===== config.mk =====
export PLATFORM = asap7
export DESIGN_NAME = niu_sii_req_sender
export DESIGN_NICKNAME = d
export VERILOG_FILES = /design/src/rtl/niu_sii_req_sender.sv
export SDC_FILE = /design/constraint.sdc
export NUM_CORES = 2
export LEC_CHECK = 0
export BUFFER_PORTS_ARGS = -buffer_cell BUFx4_ASAP7_75t_R
export CAP_MARGIN = 10
export CORE_ASPECT_RATIO = 1.25
export CORE_UTILIZATION = 30
export CORNER = TC
export CTS_CLUSTER_SIZE = 20
export DETAILED_ROUTE_END_ITERATION = 10
export GPL_ROUTABILITY_DRIVEN = 0
export PLACE_DENSITY = 0.54
export SLEW_MARGIN = 10
export SYNTH_ARGS = -nofsm -noshare
export SYNTH_HDL_FRONTEND = slang
export SYNTH_SLANG_ARGS = --single-unit

===== constraint.sdc =====
# times in ps, capacitances in fF
create_clock -name iol2clk -period 6990 [get_ports iol2clk]
set_input_delay 1398 -clock iol2clk [delete_from_list [all_inputs] [get_ports iol2clk]]
set_output_delay 1398 -clock iol2clk [all_outputs]
set_load 5 [all_outputs]

===== src/rtl/niu_sii_req_sender.sv =====
// NIU->SII DMA request sender: one-entry hold, OQ/BQ credit metering, header + 0/1/4 payload beats.
// Latency: request accepted at edge N is on the bus in cycle N+1. Backpressure: req_rdy low while hold is full and not launching.
module niu_sii_req_sender #(
    parameter int OQ_CREDITS = 16,
    parameter int BQ_CREDITS = 16
) (
    input  logic         iol2clk,
    input  logic         rst,
    input  logic         req_vld,
    output logic         req_rdy,
    input  logic [1:0]   req_type,
    input  logic         req_bypass,
    input  logic [127:0] req_hdr,
    input  logic [511:0] req_data,
    input  logic [63:0]  req_be,
    input  logic         sii_niu_oqdq,
    input  logic         sii_niu_bqdq,
    output logic         niu_sii_hdr_vld,
    output logic         niu_sii_reqbypass,
    output logic         niu_sii_datareq,
    output logic         niu_sii_datareq16,
    output logic [127:0] niu_sii_data,
    output logic [7:0]   niu_sii_parity,
    output logic [15:0]  niu_sii_be,
    output logic         credit_err
);
    localparam logic [4:0] OQ_INIT = 5'(OQ_CREDITS);
    localparam logic [4:0] BQ_INIT = 5'(BQ_CREDITS);

    typedef enum logic [1:0] {IDLE, HDR, PAY} state_t;

    state_t       state;
    logic [1:0]   beat_cnt;
    logic [1:0]   cur_type;
    logic [511:0] cur_data;
    logic [63:0]  cur_be;

    logic         hold_vld;
    logic [1:0]   hold_type;
    logic         hold_bypass;
    logic [127:0] hold_hdr;
    logic [511:0] hold_data;
    logic [63:0]  hold_be;

    logic [4:0]   oq_cnt;
    logic [4:0]   bq_cnt;

    logic         cur_read;
    logic [1:0]   last_beat;
    logic         xfer_last;
    logic         credit_ok;
    logic         launch;
    logic [1:0]   pay_idx;
    logic [127:0] pay_data;
    logic [15:0]  pay_be;
    logic         oq_dec;
    logic         bq_dec;

    function automatic logic [7:0] lane_parity(input logic [127:0] d);
        logic [7:0] p;
        for (int i = 0; i < 8; i++) p[i] = ^d[16*i +: 16];
        return p;
    endfunction

    assign cur_read  = (cur_type == 2'b00) || (cur_type == 2'b11);
    assign last_beat = (cur_type == 2'b01) ? 2'd3 : 2'd0;
    assign xfer_last = (state == HDR && cur_read) || (state == PAY && beat_cnt == last_beat);
    assign credit_ok = hold_bypass ? (bq_cnt != 5'd0) : (oq_cnt != 5'd0);
    // Launching on the last beat of a transfer keeps back-to-back requests bubble-free.
    assign launch    = hold_vld && credit_ok && (state == IDLE || xfer_last);
    assign req_rdy   = !hold_vld || launch;
    assign pay_idx   = (state == HDR) ? 2'd0 : beat_cnt + 2'd1;
    assign pay_data  = cur_data[{pay_idx, 7'b0} +: 128];
    assign pay_be    = cur_be[{pay_idx, 4'b0} +: 16];
    assign oq_dec    = launch && !hold_bypass;
    assign bq_dec    = launch && hold_bypass;

    always_ff @(posedge iol2clk or posedge rst) begin
        if (rst) begin
            hold_vld    <= 1'b0;
            hold_type   <= 2'b00;
            hold_bypass <= 1'b0;
            hold_hdr    <= '0;
            hold_data   <= '0;
            hold_be     <= '0;
        end else begin
            if (launch) hold_vld <= 1'b0;
            if (req_vld && req_rdy) begin
                hold_vld    <= 1'b1;
                hold_type   <= req_type;
                hold_bypass <= req_bypass;
                hold_hdr    <= req_hdr;
                hold_data   <= req_data;
                hold_be     <= req_be;
            end
        end
    end

    always_ff @(posedge iol2clk or posedge rst) begin
        if (rst) begin
            oq_cnt     <= OQ_INIT;
            bq_cnt     <= BQ_INIT;
            credit_err <= 1'b0;
        end else begin
            if (sii_niu_oqdq && !oq_dec) begin
                if (oq_cnt == OQ_INIT) credit_err <= 1'b1;
                else                   oq_cnt <= oq_cnt + 5'd1;
            end else if (oq_dec && !sii_niu_oqdq) begin
                oq_cnt <= oq_cnt - 5'd1;
            end
            if (sii_niu_bqdq && !bq_dec) begin
                if (bq_cnt == BQ_INIT) credit_err <= 1'b1;
                else                   bq_cnt <= bq_cnt + 5'd1;
            end else if (bq_dec && !sii_niu_bqdq) begin
                bq_cnt <= bq_cnt - 5'd1;
            end
        end
    end

    always_ff @(posedge iol2clk or posedge rst) begin
        if (rst) begin
            state             <= IDLE;
            beat_cnt          <= 2'd0;
            cur_type          <= 2'b00;
            cur_data          <= '0;
            cur_be            <= '0;
            niu_sii_hdr_vld   <= 1'b0;
            niu_sii_reqbypass <= 1'b0;
            niu_sii_datareq   <= 1'b0;
            niu_sii_datareq16 <= 1'b0;
            niu_sii_data      <= '0;
            niu_sii_parity    <= '0;
            niu_sii_be        <= '0;
        end else begin
            niu_sii_hdr_vld   <= 1'b0;
            niu_sii_reqbypass <= 1'b0;
            niu_sii_datareq   <= 1'b0;
            niu_sii_datareq16 <= 1'b0;
            niu_sii_data      <= '0;
            niu_sii_parity    <= '0;
            niu_sii_be        <= '0;
            if (launch) begin
                state             <= HDR;
                beat_cnt          <= 2'd0;
                cur_type          <= hold_type;
                cur_data          <= hold_data;
                cur_be            <= hold_be;
                niu_sii_hdr_vld   <= 1'b1;
                niu_sii_reqbypass <= hold_bypass;
                niu_sii_datareq   <= (hold_type == 2'b01);
                niu_sii_datareq16 <= (hold_type == 2'b10);
                niu_sii_data      <= hold_hdr;
                niu_sii_parity    <= lane_parity(hold_hdr);
            end else begin
                case (state)
                    HDR: begin
                        if (cur_read) begin
                            state <= IDLE;
                        end else begin
                            state          <= PAY;
                            beat_cnt       <= 2'd0;
                            niu_sii_data   <= pay_data;
                            niu_sii_parity <= lane_parity(pay_data);
                            niu_sii_be     <= pay_be;
                        end
                    end
                    PAY: begin
                        if (beat_cnt == last_beat) begin
                            state <= IDLE;
                        end else begin
                            beat_cnt       <= beat_cnt + 2'd1;
                            niu_sii_data   <= pay_data;
                            niu_sii_parity <= lane_parity(pay_data);
                            niu_sii_be     <= pay_be;
                        end
                    end
                    default: state <= IDLE;
                endcase
            end
        end
    end
endmodule


===== asap7_excerpts/config.mk =====
# Some lines of asap7/config.mk
# The design's config.mk overrides what is set with ?=.
export DONT_USE_CELLS          = *x1p*_ASAP7* *xp*_ASAP7*
export DONT_USE_CELLS          += SDF* ICG*
export MIN_ROUTING_LAYER       ?= M2
export MIN_CLK_ROUTING_LAYER   ?= M4
export MAX_ROUTING_LAYER       ?= M7

===== asap7_excerpts/tech.lef =====
# Some lines of asap7/lef/asap7_tech_1x_201209.lef
LAYER M1
  TYPE ROUTING ;
  DIRECTION VERTICAL ;
  PITCH 0.036 ;
  WIDTH 0.018 ;
END M1
LAYER M2
  TYPE ROUTING ;
  DIRECTION HORIZONTAL ;
  WIDTH 0.018 ;
  PITCH 0.045 0.036 ;
END M2
LAYER M3
  TYPE ROUTING ;
  DIRECTION VERTICAL ;
  PITCH 0.036 ;
  WIDTH 0.018 ;
END M3
LAYER M4
  TYPE ROUTING ;
  DIRECTION HORIZONTAL ;
  PITCH 0.048 ;
  WIDTH 0.024 ;
END M4
LAYER M5
  TYPE ROUTING ;
  DIRECTION VERTICAL ;
  PITCH 0.048 ;
  WIDTH 0.024 ;
END M5
LAYER M6
  TYPE ROUTING ;
  DIRECTION HORIZONTAL ;
  PITCH 0.064 ;
  WIDTH 0.032 ;
END M6
LAYER M7
  TYPE ROUTING ;
  DIRECTION VERTICAL ;
  PITCH 0.064 ;
  WIDTH 0.032 ;
  TYPE ROUTING ;
  DIRECTION VERTICAL ;
END M7
# Some lines of asap7/lef/asap7sc7p5t_28_R_1x_220121a.lef
SITE asap7sc7p5t
  CLASS CORE ;
  SIZE 0.054 BY 0.270 ;
END asap7sc7p5t

===== asap7_excerpts/setRC.tcl =====
# Some lines of asap7/setRC.tcl
# kohm/um and fF/um, for estimates until the routed wires are extracted.
set_layer_rc -layer M2 -resistance 4.62311E-02 -capacitance 1.84542E-01
set_layer_rc -layer M3 -resistance 3.63251E-02 -capacitance 1.53955E-01
set_layer_rc -layer M4 -resistance 2.03083E-02 -capacitance 1.89434E-01
set_layer_rc -layer M5 -resistance 1.93005E-02 -capacitance 1.71593E-01
set_layer_rc -layer M6 -resistance 1.18619E-02 -capacitance 1.76146E-01
set_layer_rc -layer M7 -resistance 1.25311E-02 -capacitance 1.47030E-01
set_wire_rc -signal -resistance 3.23151E-02 -capacitance 1.73323E-01
set_wire_rc -clock -resistance 5.13971E-02 -capacitance 1.44549E-01

===== asap7_excerpts/cells.lib =====
/* Parts of the Liberty data used for synthesis and timing (excerpt, values as in the source).
   Cells: for some kinds of gate, the type with the most instances after synthesis. It also covers
   part of the worst setup path after synthesis. Some of that path's arcs have their delay table, in
   full. Where several tables fit an arc's edges, the slowest sets its delay; tables that set no
   delay on this path are left out. All files have the units and conditions of the first. Everything
   else is left out. */
/* asap7/lib/NLDM/asap7sc7p5t_INVBUF_RVT_TT_nldm_220122.lib.gz */
library (asap7sc7p5t_INVBUF_RVT_TT_nldm_211120) {
  delay_model : table_lookup;
  capacitive_load_unit (1,ff);
  leakage_power_unit : "1pW";
  time_unit : "1ps";
  voltage_unit : "1V";
  nom_temperature : 25;
  nom_voltage : 0.7;
  operating_conditions (PVT_0P7V_25C) {
    process : 1;
    temperature : 25;
    voltage : 0.7;
  }
  lu_table_template (delay_template_7x7_x1) {
    variable_1 : input_net_transition;
    variable_2 : total_output_net_capacitance;
  }
  cell (BUFx3_ASAP7_75t_R) {
    area : 0.08748;
    pin (Y) {
      direction : output;
      function : "A";
      max_capacitance : 92.16;
      timing () {
        related_pin : "A";
        timing_sense : positive_unate;
        timing_type : combinational;
        cell_fall (delay_template_7x7_x1) {
          index_1 ("5, 10, 20, 40, 80, 160, 320");
          index_2 ("1.44, 2.88, 5.76, 11.52, 23.04, 46.08, 92.16");
          values ( \
            "16.6395, 18.8667, 22.6254, 29.2754, 41.9648, 67.0208, 116.975", \
            "18.3329, 20.5664, 24.3236, 30.9962, 43.6936, 68.7655, 118.733", \
            "22.0225, 24.2364, 27.9728, 34.4761, 47.1618, 72.2073, 122.171", \
            "28.2286, 30.5576, 34.4179, 41.1153, 53.6814, 78.6843, 128.637", \
            "36.802, 39.3076, 43.3931, 50.3196, 63.009, 88.0221, 137.98", \
            "48.5232, 51.374, 55.7983, 62.9923, 75.8811, 100.929, 150.946", \
            "64.3952, 67.6884, 72.6856, 80.5673, 93.6845, 118.575, 168.232" \
          );
        }
      }
    }
    pin (A) {
      direction : input;
      capacitance : 0.62959;
    }
  }
}
/* asap7/lib/NLDM/asap7sc7p5t_OA_RVT_TT_nldm_211120.lib.gz */
library (asap7sc7p5t_OA_RVT_TT_nldm_211120) {
  lu_table_template (delay_template_7x7_x1) {
    variable_1 : input_net_transition;
    variable_2 : total_output_net_capacitance;
  }
  cell (OA21x2_ASAP7_75t_R) {
    area : 0.10206;
    leakage_power () {
      value : 177.822;
    }
    pin (Y) {
      direction : output;
      function : "(A1 * B) + (A2 * B)";
      max_capacitance : 92.16;
    }
    pin (A1) {
      direction : input;
      capacitance : 0.554684;
    }
    pin (A2) {
      direction : input;
      capacitance : 0.584891;
    }
    pin (B) {
      direction : input;
      capacitance : 0.572654;
    }
  }
  cell (OAI21x1_ASAP7_75t_R) {
    area : 0.11664;
    pin (Y) {
      direction : output;
      function : "(!A1 * !A2) + (!B)";
      max_capacitance : 46.08;
      timing () {
        related_pin : "B";
        timing_sense : negative_unate;
        timing_type : combinational;
        when : "(!A1 * A2)";
        cell_fall (delay_template_7x7_x1) {
          index_1 ("5, 10, 20, 40, 80, 160, 320");
          index_2 ("0.72, 1.44, 2.88, 5.76, 11.52, 23.04, 46.08");
          values ( \
            "8.22744, 10.3949, 14.5718, 22.8155, 39.2879, 71.8663, 137.19", \
            "9.81541, 11.8825, 16.1018, 24.424, 40.7615, 73.4679, 138.733", \
            "12.418, 15.0063, 19.373, 27.5656, 44.0847, 76.5652, 142.019", \
            "15.9785, 19.4435, 25.0625, 34.3845, 50.7779, 83.1818, 148.368", \
            "20.6534, 25.3402, 32.9824, 45.1841, 64.108, 96.8758, 162.109", \
            "26.772, 32.9743, 43.1117, 59.5788, 85.2036, 123.983, 189.428", \
            "34.6669, 42.8067, 56.4126, 78.2367, 112.787, 164.733, 242.815" \
          );
        }
      }
    }
    pin (A1) {
      direction : input;
      capacitance : 1.1124;
    }
    pin (A2) {
      direction : input;
      capacitance : 0.952497;
    }
    pin (B) {
      direction : input;
      capacitance : 1.25069;
    }
  }
}
/* asap7/lib/NLDM/asap7sc7p5t_SEQ_RVT_TT_nldm_220123.lib */
library (asap7sc7p5t_SEQ_RVT_TT_nldm_220123) {
  cell (DFFASRHQNx1_ASAP7_75t_R) {
    area : 0.37908;
    leakage_power () {
      value : 288.555;
    }
    pin (QN) {
      direction : output;
      function : "IQN";
      max_capacitance : 46.08;
    }
    pin (CLK) {
      direction : input;
      capacitance : 0.462899;
    }
    pin (D) {
      direction : input;
      capacitance : 0.561679;
    }
    pin (RESETN) {
      direction : input;
      capacitance : 0.73979;
    }
    pin (SETN) {
      direction : input;
      capacitance : 1.07945;
    }
    ff (IQN,IQNN) {
      clear : "!SETN";
      clocked_on : "CLK";
      next_state : "!D";
      preset : "!RESETN";
    }
  }
}
/* asap7/lib/NLDM/asap7sc7p5t_SIMPLE_RVT_TT_nldm_211120.lib.gz */
library (asap7sc7p5t_SIMPLE_RVT_TT_nldm_211120) {
  lu_table_template (delay_template_7x7_x1) {
    variable_1 : input_net_transition;
    variable_2 : total_output_net_capacitance;
  }
  cell (NAND2x1_ASAP7_75t_R) {
    area : 0.08748;
    leakage_power () {
      value : 91.2355;
    }
    pin (Y) {
      direction : output;
      function : "(!A) + (!B)";
      max_capacitance : 46.08;
    }
    pin (A) {
      direction : input;
      capacitance : 0.990183;
    }
    pin (B) {
      direction : input;
      capacitance : 0.990331;
    }
  }
  cell (NAND2x2_ASAP7_75t_R) {
    area : 0.1458;
    pin (Y) {
      direction : output;
      function : "(!A) + (!B)";
      max_capacitance : 92.16;
      timing () {
        related_pin : "B";
        timing_sense : negative_unate;
        timing_type : combinational;
        cell_rise (delay_template_7x7_x1) {
          index_1 ("5, 10, 20, 40, 80, 160, 320");
          index_2 ("1.44, 2.88, 5.76, 11.52, 23.04, 46.08, 92.16");
          values ( \
            "8.55846, 11.6375, 17.5814, 29.141, 52.0179, 97.6616, 188.907", \
            "10.295, 13.3457, 19.2224, 30.8196, 53.7091, 99.3381, 190.594", \
            "13.4508, 16.9193, 22.8014, 34.3481, 57.3793, 103.087, 194.19", \
            "17.9853, 22.6464, 30.0821, 42.0118, 64.8345, 110.384, 201.503", \
            "24.4276, 30.8978, 40.9095, 56.0028, 79.8764, 125.16, 216.191", \
            "33.6499, 42.5444, 56.2274, 77.4247, 108.551, 155.981, 247.081", \
            "47.8284, 59.1631, 78.1231, 107.036, 149.713, 212.42, 307.624" \
          );
        }
      }
    }
    pin (A) {
      direction : input;
      capacitance : 1.92205;
    }
    pin (B) {
      direction : input;
      capacitance : 2.03952;
    }
  }
}

==> Yosys cells after proc, flatten, opt, wreduce, memory -nomap -nowiden <==
Index checks and enable logic that the tools add are counted.
{ "word_totals": {"ff_bits": 1457, "inputBits": 712, "out_inout_bits": 158, "word_cells": 129} }
{ "classes": {"shift": 2, "addsub": 5, "reduce_logical": 48, "n_mux": 39, "n_eq_ne": 14} }
{ "op_table": {"columns": ["operator", "n"], "rows": [
  ["indexed part select 512 x 10 -> 128 bit", 1],
  ["two-way mux 128 bit", 3],
  ["case mux 128 bit (2 select lines)", 1],
  ["parity 16 bit", 16],
  ["indexed part select 64 x 7 -> 16 bit", 1],
  ["two-way mux 16 bit", 3],
  ["case mux 16 bit (2 select lines)", 1],
  ["two-way mux 5 bit", 6],
  ["two-way mux 8 bit", 3],
  ["two-way mux 2 bit", 8],
  ["case mux 8 bit (2 select lines)", 1],
  ["logical AND 1 bit", 11],
  ["two-way mux 1 bit", 11],
  ["adder 5 x 1 -> 5 bit (second input constant)", 2],
  ["== test 5 bit (second input constant)", 2],
  ["nonzero test 5 bit", 2],
  ["subtractor 5 x 1 -> 5 bit (second input constant)", 2],
  ["case mux 2 bit (2 select lines)", 2],
  ["== test 2 x 1 -> 1 bit (second input constant)", 3],
  ["== test 2 bit (second input constant)", 3],
  ["zero test 1 bit", 6],
  ["inequality test 3 bit (second input constant)", 2],
  ["nonzero test 2 bit", 3],
  ["zero test 2 bit", 2],
  ["other kinds (8)", 13]
]} }

==> Depth between registers and ports, before layout <==
{ "logic_depth": {"ltp_word": 13, "depth_mapped": 13, "mapped_depth_nobuf": 11} }

==> Least setup slack after synthesis <==
No wires, ideal clock.
{ "synth_path": {"path_kind": "reg2out", "startpoint": "reg beat_cnt[0]", "endpoint": "out req_rdy", "stages_incl_launch_ff": 9, "path_buffers": 3, "arrival_ps": 295.3, "path_slack_ps": 5296.7, "required_ps": 5592.0, "cell_sequence": "DFFASRHQNx1 BUFx3 OR4x1 AND3x1 NOR3x1 OAI21x1 BUFx2 NAND2x2 BUFx2"} }
{ "synth_between": {"elab_chain_len": 6} }
{ "synth_rtl": {"columns": ["element", "line_no", "text"], "rows": [
  ["from (decl)", "33", "logic [1:0] beat_cnt;"],
  ["from (signal assigned)", "171", "beat_cnt <= beat_cnt + 2'd1;"],
  ["== test 2 bit", "67", "assign xfer_last = (state == HDR && cur_read) || (state == PAY && beat_cnt == last_beat);"],
  ["logical AND 1 bit", "67", null],
  ["logical OR 1 bit", "67", null],
  ["logical OR 1 bit", "70", "assign launch = hold_vld && credit_ok && (state == IDLE || xfer_last);"],
  ["logical AND 1 bit", "70", null],
  ["logical OR 1 bit", "71", "assign req_rdy = !hold_vld || launch;"],
  ["to (decl)", "10", "output logic req_rdy,"]
]} }
No other way between the ends.

==> Use of the excerpt's cells after synthesis <==
{ "synth_cell_usage": {"columns": ["lib_cell", "n", "total_area_um2"], "rows": [
  ["DFFASRHQNx1", 1457, 552.320],
  ["OA21x2", 853, 87.057],
  ["NAND2x1", 810, 70.859],
  ["BUFx3", 82, 7.173],
  ["NAND2x2", 2, 0.292],
  ["OAI21x1", 1, 0.117],
  ["types not in the excerpt (31)", 2835, 294.618],
  ["total", 6040, 1012.435]
]} }

==> Cell delays on the worst setup path before layout <==
No wires, ideal clock.
{ "synth_launch": {"path_kind": "reg2out", "launch_clk_at_ps": 0.0} }
{ "synth_arcs": {"columns": ["lib_cell", "arc", "edges", "input_transition_ps", "load_cap_fF", "arc_delay_ps", "t_out_ps"], "rows": [
  ["DFFASRHQNx1", "CLK -> QN", "rise -> fall", 0.0, 2.46, 62.8, 62.8],
  ["BUFx3", "A -> Y", "fall -> fall", 35.1, 7.13, 34.4, 97.2],
  ["OR4x1", "D -> Y", "fall -> fall", 21.0, 0.54, 38.7, 135.9],
  ["AND3x1", "B -> Y", "fall -> fall", 12.9, 2.48, 23.6, 159.5],
  ["NOR3x1", "B -> Y", "fall -> rise", 19.6, 4.34, 29.8, 189.3],
  ["OAI21x1", "B -> Y", "rise -> fall", 47.7, 0.53, 15.9, 205.2],
  ["BUFx2", "A -> Y", "fall -> fall", 17.0, 4.89, 29.4, 234.6],
  ["NAND2x2", "B -> Y", "fall -> rise", 20.9, 3.71, 18.9, 253.5],
  ["BUFx2", "A -> Y", "rise -> rise", 25.4, 10.13, 41.8, 295.3]
]} }
{ "synth_path_end": {"arrival_ps": 295.3, "required_ps": 5592.0, "path_slack_ps": 5296.7} }

==> impl_metrics.env <==
export IMPL_worstSetupPathType="primary input to asynchronous set/reset pin"
export IMPL_finalCriticalPeriod_ps=2039
export IMPL_routed_wl_mm=29.2
export IMPL_setup_viol=0
export IMPL_clk_path_buf_depth=3
export IMPL_end_kind="asynchronous set/reset pin"
export IMPL_ys_flop_type="DFFASRHQNx1"
export IMPL_r2r_end="hold_hdr[49]"
export IMPL_rows=240
export IMPL_synth_avg_cell_area_um2=0.168
export IMPL_reg2reg_slack_ps=5964
export IMPL_slew_viol_final=0
export IMPL_area_growth_pct=19.6
export IMPL_worst_setup_path_start_kind="primary input"
export IMPL_root_buffer="BUFx16f"
export IMPL_p_sw_w=0.000619
export IMPL_grt_overflow_total=0
export IMPL_yosys_warnings=1
export IMPL_slowest_stage="BUFx3"
export IMPL_viasPerCell=7.55
export IMPL_htree_levels=3
export IMPL_ant_nets=0
export IMPL_cts_num_sinks=1457
export IMPL_n_antenna_cell=0
export IMPL_hold_path_class="register to register"
export IMPL_ys_seq_area_frac=0.546
export IMPL_status="finished clean"
export IMPL_cp_num_buf_inv=7
export IMPL_arrival_ps=2166
export IMPL_max_freq_mhz=490
export IMPL_numPortBuffers=869
export IMPL_synthTopCellsByCount="1457 x DFFASRHQNx1, 853 x OA21x2, 810 x NAND2x1"
export IMPL_route_detailed_wl_per_inst_um=3.29
export IMPL_p_clk_frac=0.137
export IMPL_async_flop_share=1.00
export IMPL_nets=8831
export IMPL_hpwl_mm=20.8
export IMPL_grt_use_total=0.0941
export IMPL_power_share_combinational=0.538
export IMPL_ys_types=37
export IMPL_yosysMostFrequentCell="DFFASRHQNx1"
export IMPL_die_w_um=54.0
export IMPL_rsz0062_at_grt="no"
export IMPL_core_um2=3360
export IMPL_placed_cells=8740
export IMPL_cp_cell_sequence="BUFx4 > INVx4 > BUFx6f > BUFx3 > BUFx3 > BUFx3 > BUFx3"
export IMPL_synth_seq_cells=1457
export IMPL_tightest_slew_ps=299
export IMPL_critPathMaxFanout=96
export IMPL_clk_pin_slew_ps=16
export IMPL_die_area_um2=3610
export IMPL_grt_pass1_wl_mm=41.2
export IMPL_drt_pre_antenna_iters=4
export IMPL_p_int_w=0.00103
export IMPL_cts_resized=0
export IMPL_grt_pass1_vias=58600
export IMPL_power_leakage_nw=839
export IMPL_yosys_area_top_type_share=0.546
export IMPL_vias=67000
export IMPL_cp_slowest_stage_delay_ps=101
export IMPL_hold_buffers=0
export IMPL_drive_above_1_share=0.389
export IMPL_cp_depth=7
export IMPL_cts_tree="built"
export IMPL_post_dp_cell_area_um2=1160
export IMPL_switching_share=0.376
export IMPL_final_design_area_no_fill_um2=1210
export IMPL_synthesis_instances=6040
export IMPL_maxCapViolCount=0
export IMPL_startpoint="rst"
export IMPL_initial_core_util=0.301
export IMPL_tns_ps=0
export IMPL_crit_path_frequent_cell="BUFx3"
export IMPL_cp_top_family="buffers and inverters"
export IMPL_r2r_start="beat_cnt[1]"
export IMPL_hold_violations=0
export IMPL_whs_ps=56.3
export IMPL_period_share=0.292
export IMPL_postCtsSetupRepairBufs=0
export IMPL_syn_cell_area_um2=1010
export IMPL_instances_no_fill=8874
export IMPL_grt_max_degree=162
export IMPL_clock_latency_ps=109
export IMPL_power_density_nw_per_um2=1360
export IMPL_drc_errors=0
export IMPL_pwr_share_seq=0.325
export IMPL_synthTopCellsByArea="DFFASRHQNx1 55%, OA21x2 8.6%, NAND2x1 7.0%, AOI21x1 6.2%, AND2x2 5.9%"
export IMPL_synth_top_area_cell="DFFASRHQNx1"
export IMPL_drt_iter0_markers=1609
export IMPL_slew_headroom=0.0657
export IMPL_clock_skew_ps=15.6
export IMPL_rr_worst_depth=12
export IMPL_cts_buffers=87
export IMPL_vdd_drop_max_v=0.000509
export IMPL_pin_count=870
export IMPL_die_h_um=66.9
export IMPL_worstPathRequired_ps=7117
export IMPL_crit_end="cur_data[194]"
-- worst register-to-register path, stage delays in order, from the launching register on --
cell,delay (ps)
DFFASRHQNx1,125
NAND2x1,55
AO21x1,25
AND3x1,34
NOR3x1,39
OAI21x1,38
NAND2x2,58
NAND2x2,61
BUFx6f,50
BUFx3,145
BUFx3,149
BUFx3,141
OA21x2,85
-- cells by family (layout without fill, tap and decap cells) --
group                    after synthesis  after routing  share of synthesized area
AO/OA/AOI/OAI                       1939           1939                      0.216
adder cells (fa/ha/maj)                4              4                   0.000806
other                                  1           1457                  0.0000432
buffers and inverters                688           1344                     0.0439
flip-flops                          1457           1457                      0.546
XOR/XNOR                             346            346                     0.0550
AND/OR/NAND/NOR                     1605           1605                      0.139
-- metal layers --
layer / share of wire / vias to the layer above / wire length (µm) / GRT usage
M1: - / 22700 / - / -
M2: 0.39 / 39800 / 11400 / 0.230
M3: 0.48 / 3985 / 14100 / 0.188
M4: 0.10 / 550 / 3010 / 0.0288
M5: 0.022 / 12 / 656 / 0.0139
M6: 0.00058 / 0 / 17 / 0.000526
M7: 0 / - / 0 / 0
-- sequential cells by signal (all words and copies together) (netlist names), 2 cells and up --
register,cells
bq_cnt,5
hold_hdr,128
hold_be,64
beat_cnt,2
cur_data,512
cur_be,64
oq_cnt,5
niu_sii_data,128
hold_data,512
niu_sii_parity,8
hold_type,2
niu_sii_be,16
state,2
cur_type,2
-- power by group through the flow --
stage               combinational [W]  clock, W  sequential [W]
finish                       0.000885  0.000226        0.000535
global route                 0.000926  0.000237        0.000543
CTS                          0.000884  0.000229        0.000536
detailed placement           0.000881         0        0.000541
global placement             0.000875         0        0.000541
floorplan                    0.000767         0        0.000550
-- cell usage in the layout, fill, tap and decap left out, types with 65 or more instances in the layout --
master / Yosys / final
BUFx24: 0 / 95
XNOR2x2: 258 / 258
BUFx4: 0 / 869
OAI22x1: 120 / 120
OA211x2: 98 / 98
AND2x2: 686 / 686
OR3x1: 65 / 65
DFFASRHQNx1: 1457 / 1457
XOR2x2: 73 / 73
OA21x2: 853 / 853
TIEHIx1: 1 / 1457
BUFx3: 82 / 72
INVx1: 242 / 238
NAND2x1: 810 / 810
AOI21x1: 536 / 536
AO21x1: 168 / 166
AO221x1: 72 / 72
-- worst min path at each step --
stage | from | endpoint | slack [ps] | depth (start not counted)
final | cur_data[47] | cur_data[47] | 56 | 1
after global routing | hold_hdr[85] | niu_sii_data[85] | 53 | 1
after CTS | hold_hdr[37] | niu_sii_data[37] | 50 | 1
after detailed placement | cur_data[94] | cur_data[94] | 57 | 1
after global placement | cur_data[135] | cur_data[135] | 57 | 1
after floorplan | cur_data[107] | cur_data[107] | 55 | 1
-- through the flow --
step                      total power (W)   util  setup slack, ps
after floorplan                   0.00132      -             76.0
after global placement            0.00142  0.346             4903
after detailed placement          0.00142  0.346             4892
after CTS                         0.00165  0.359             5011
after global routing              0.00171  0.360             4946
final                             0.00165  0.360             4951
-- layout make-up --
cell class              count  area, µm²
repair buffers            974        102
fillers                 15300       2150
tie cells                1457       63.7
well taps                 722       21.1
multi-input cells        3894        416
clock inverters            15       3.51
clock buffers             111       41.5
inverters                 244       10.8
flip-flops and latches   1457        552
Power figures use the tool's default switching activity.
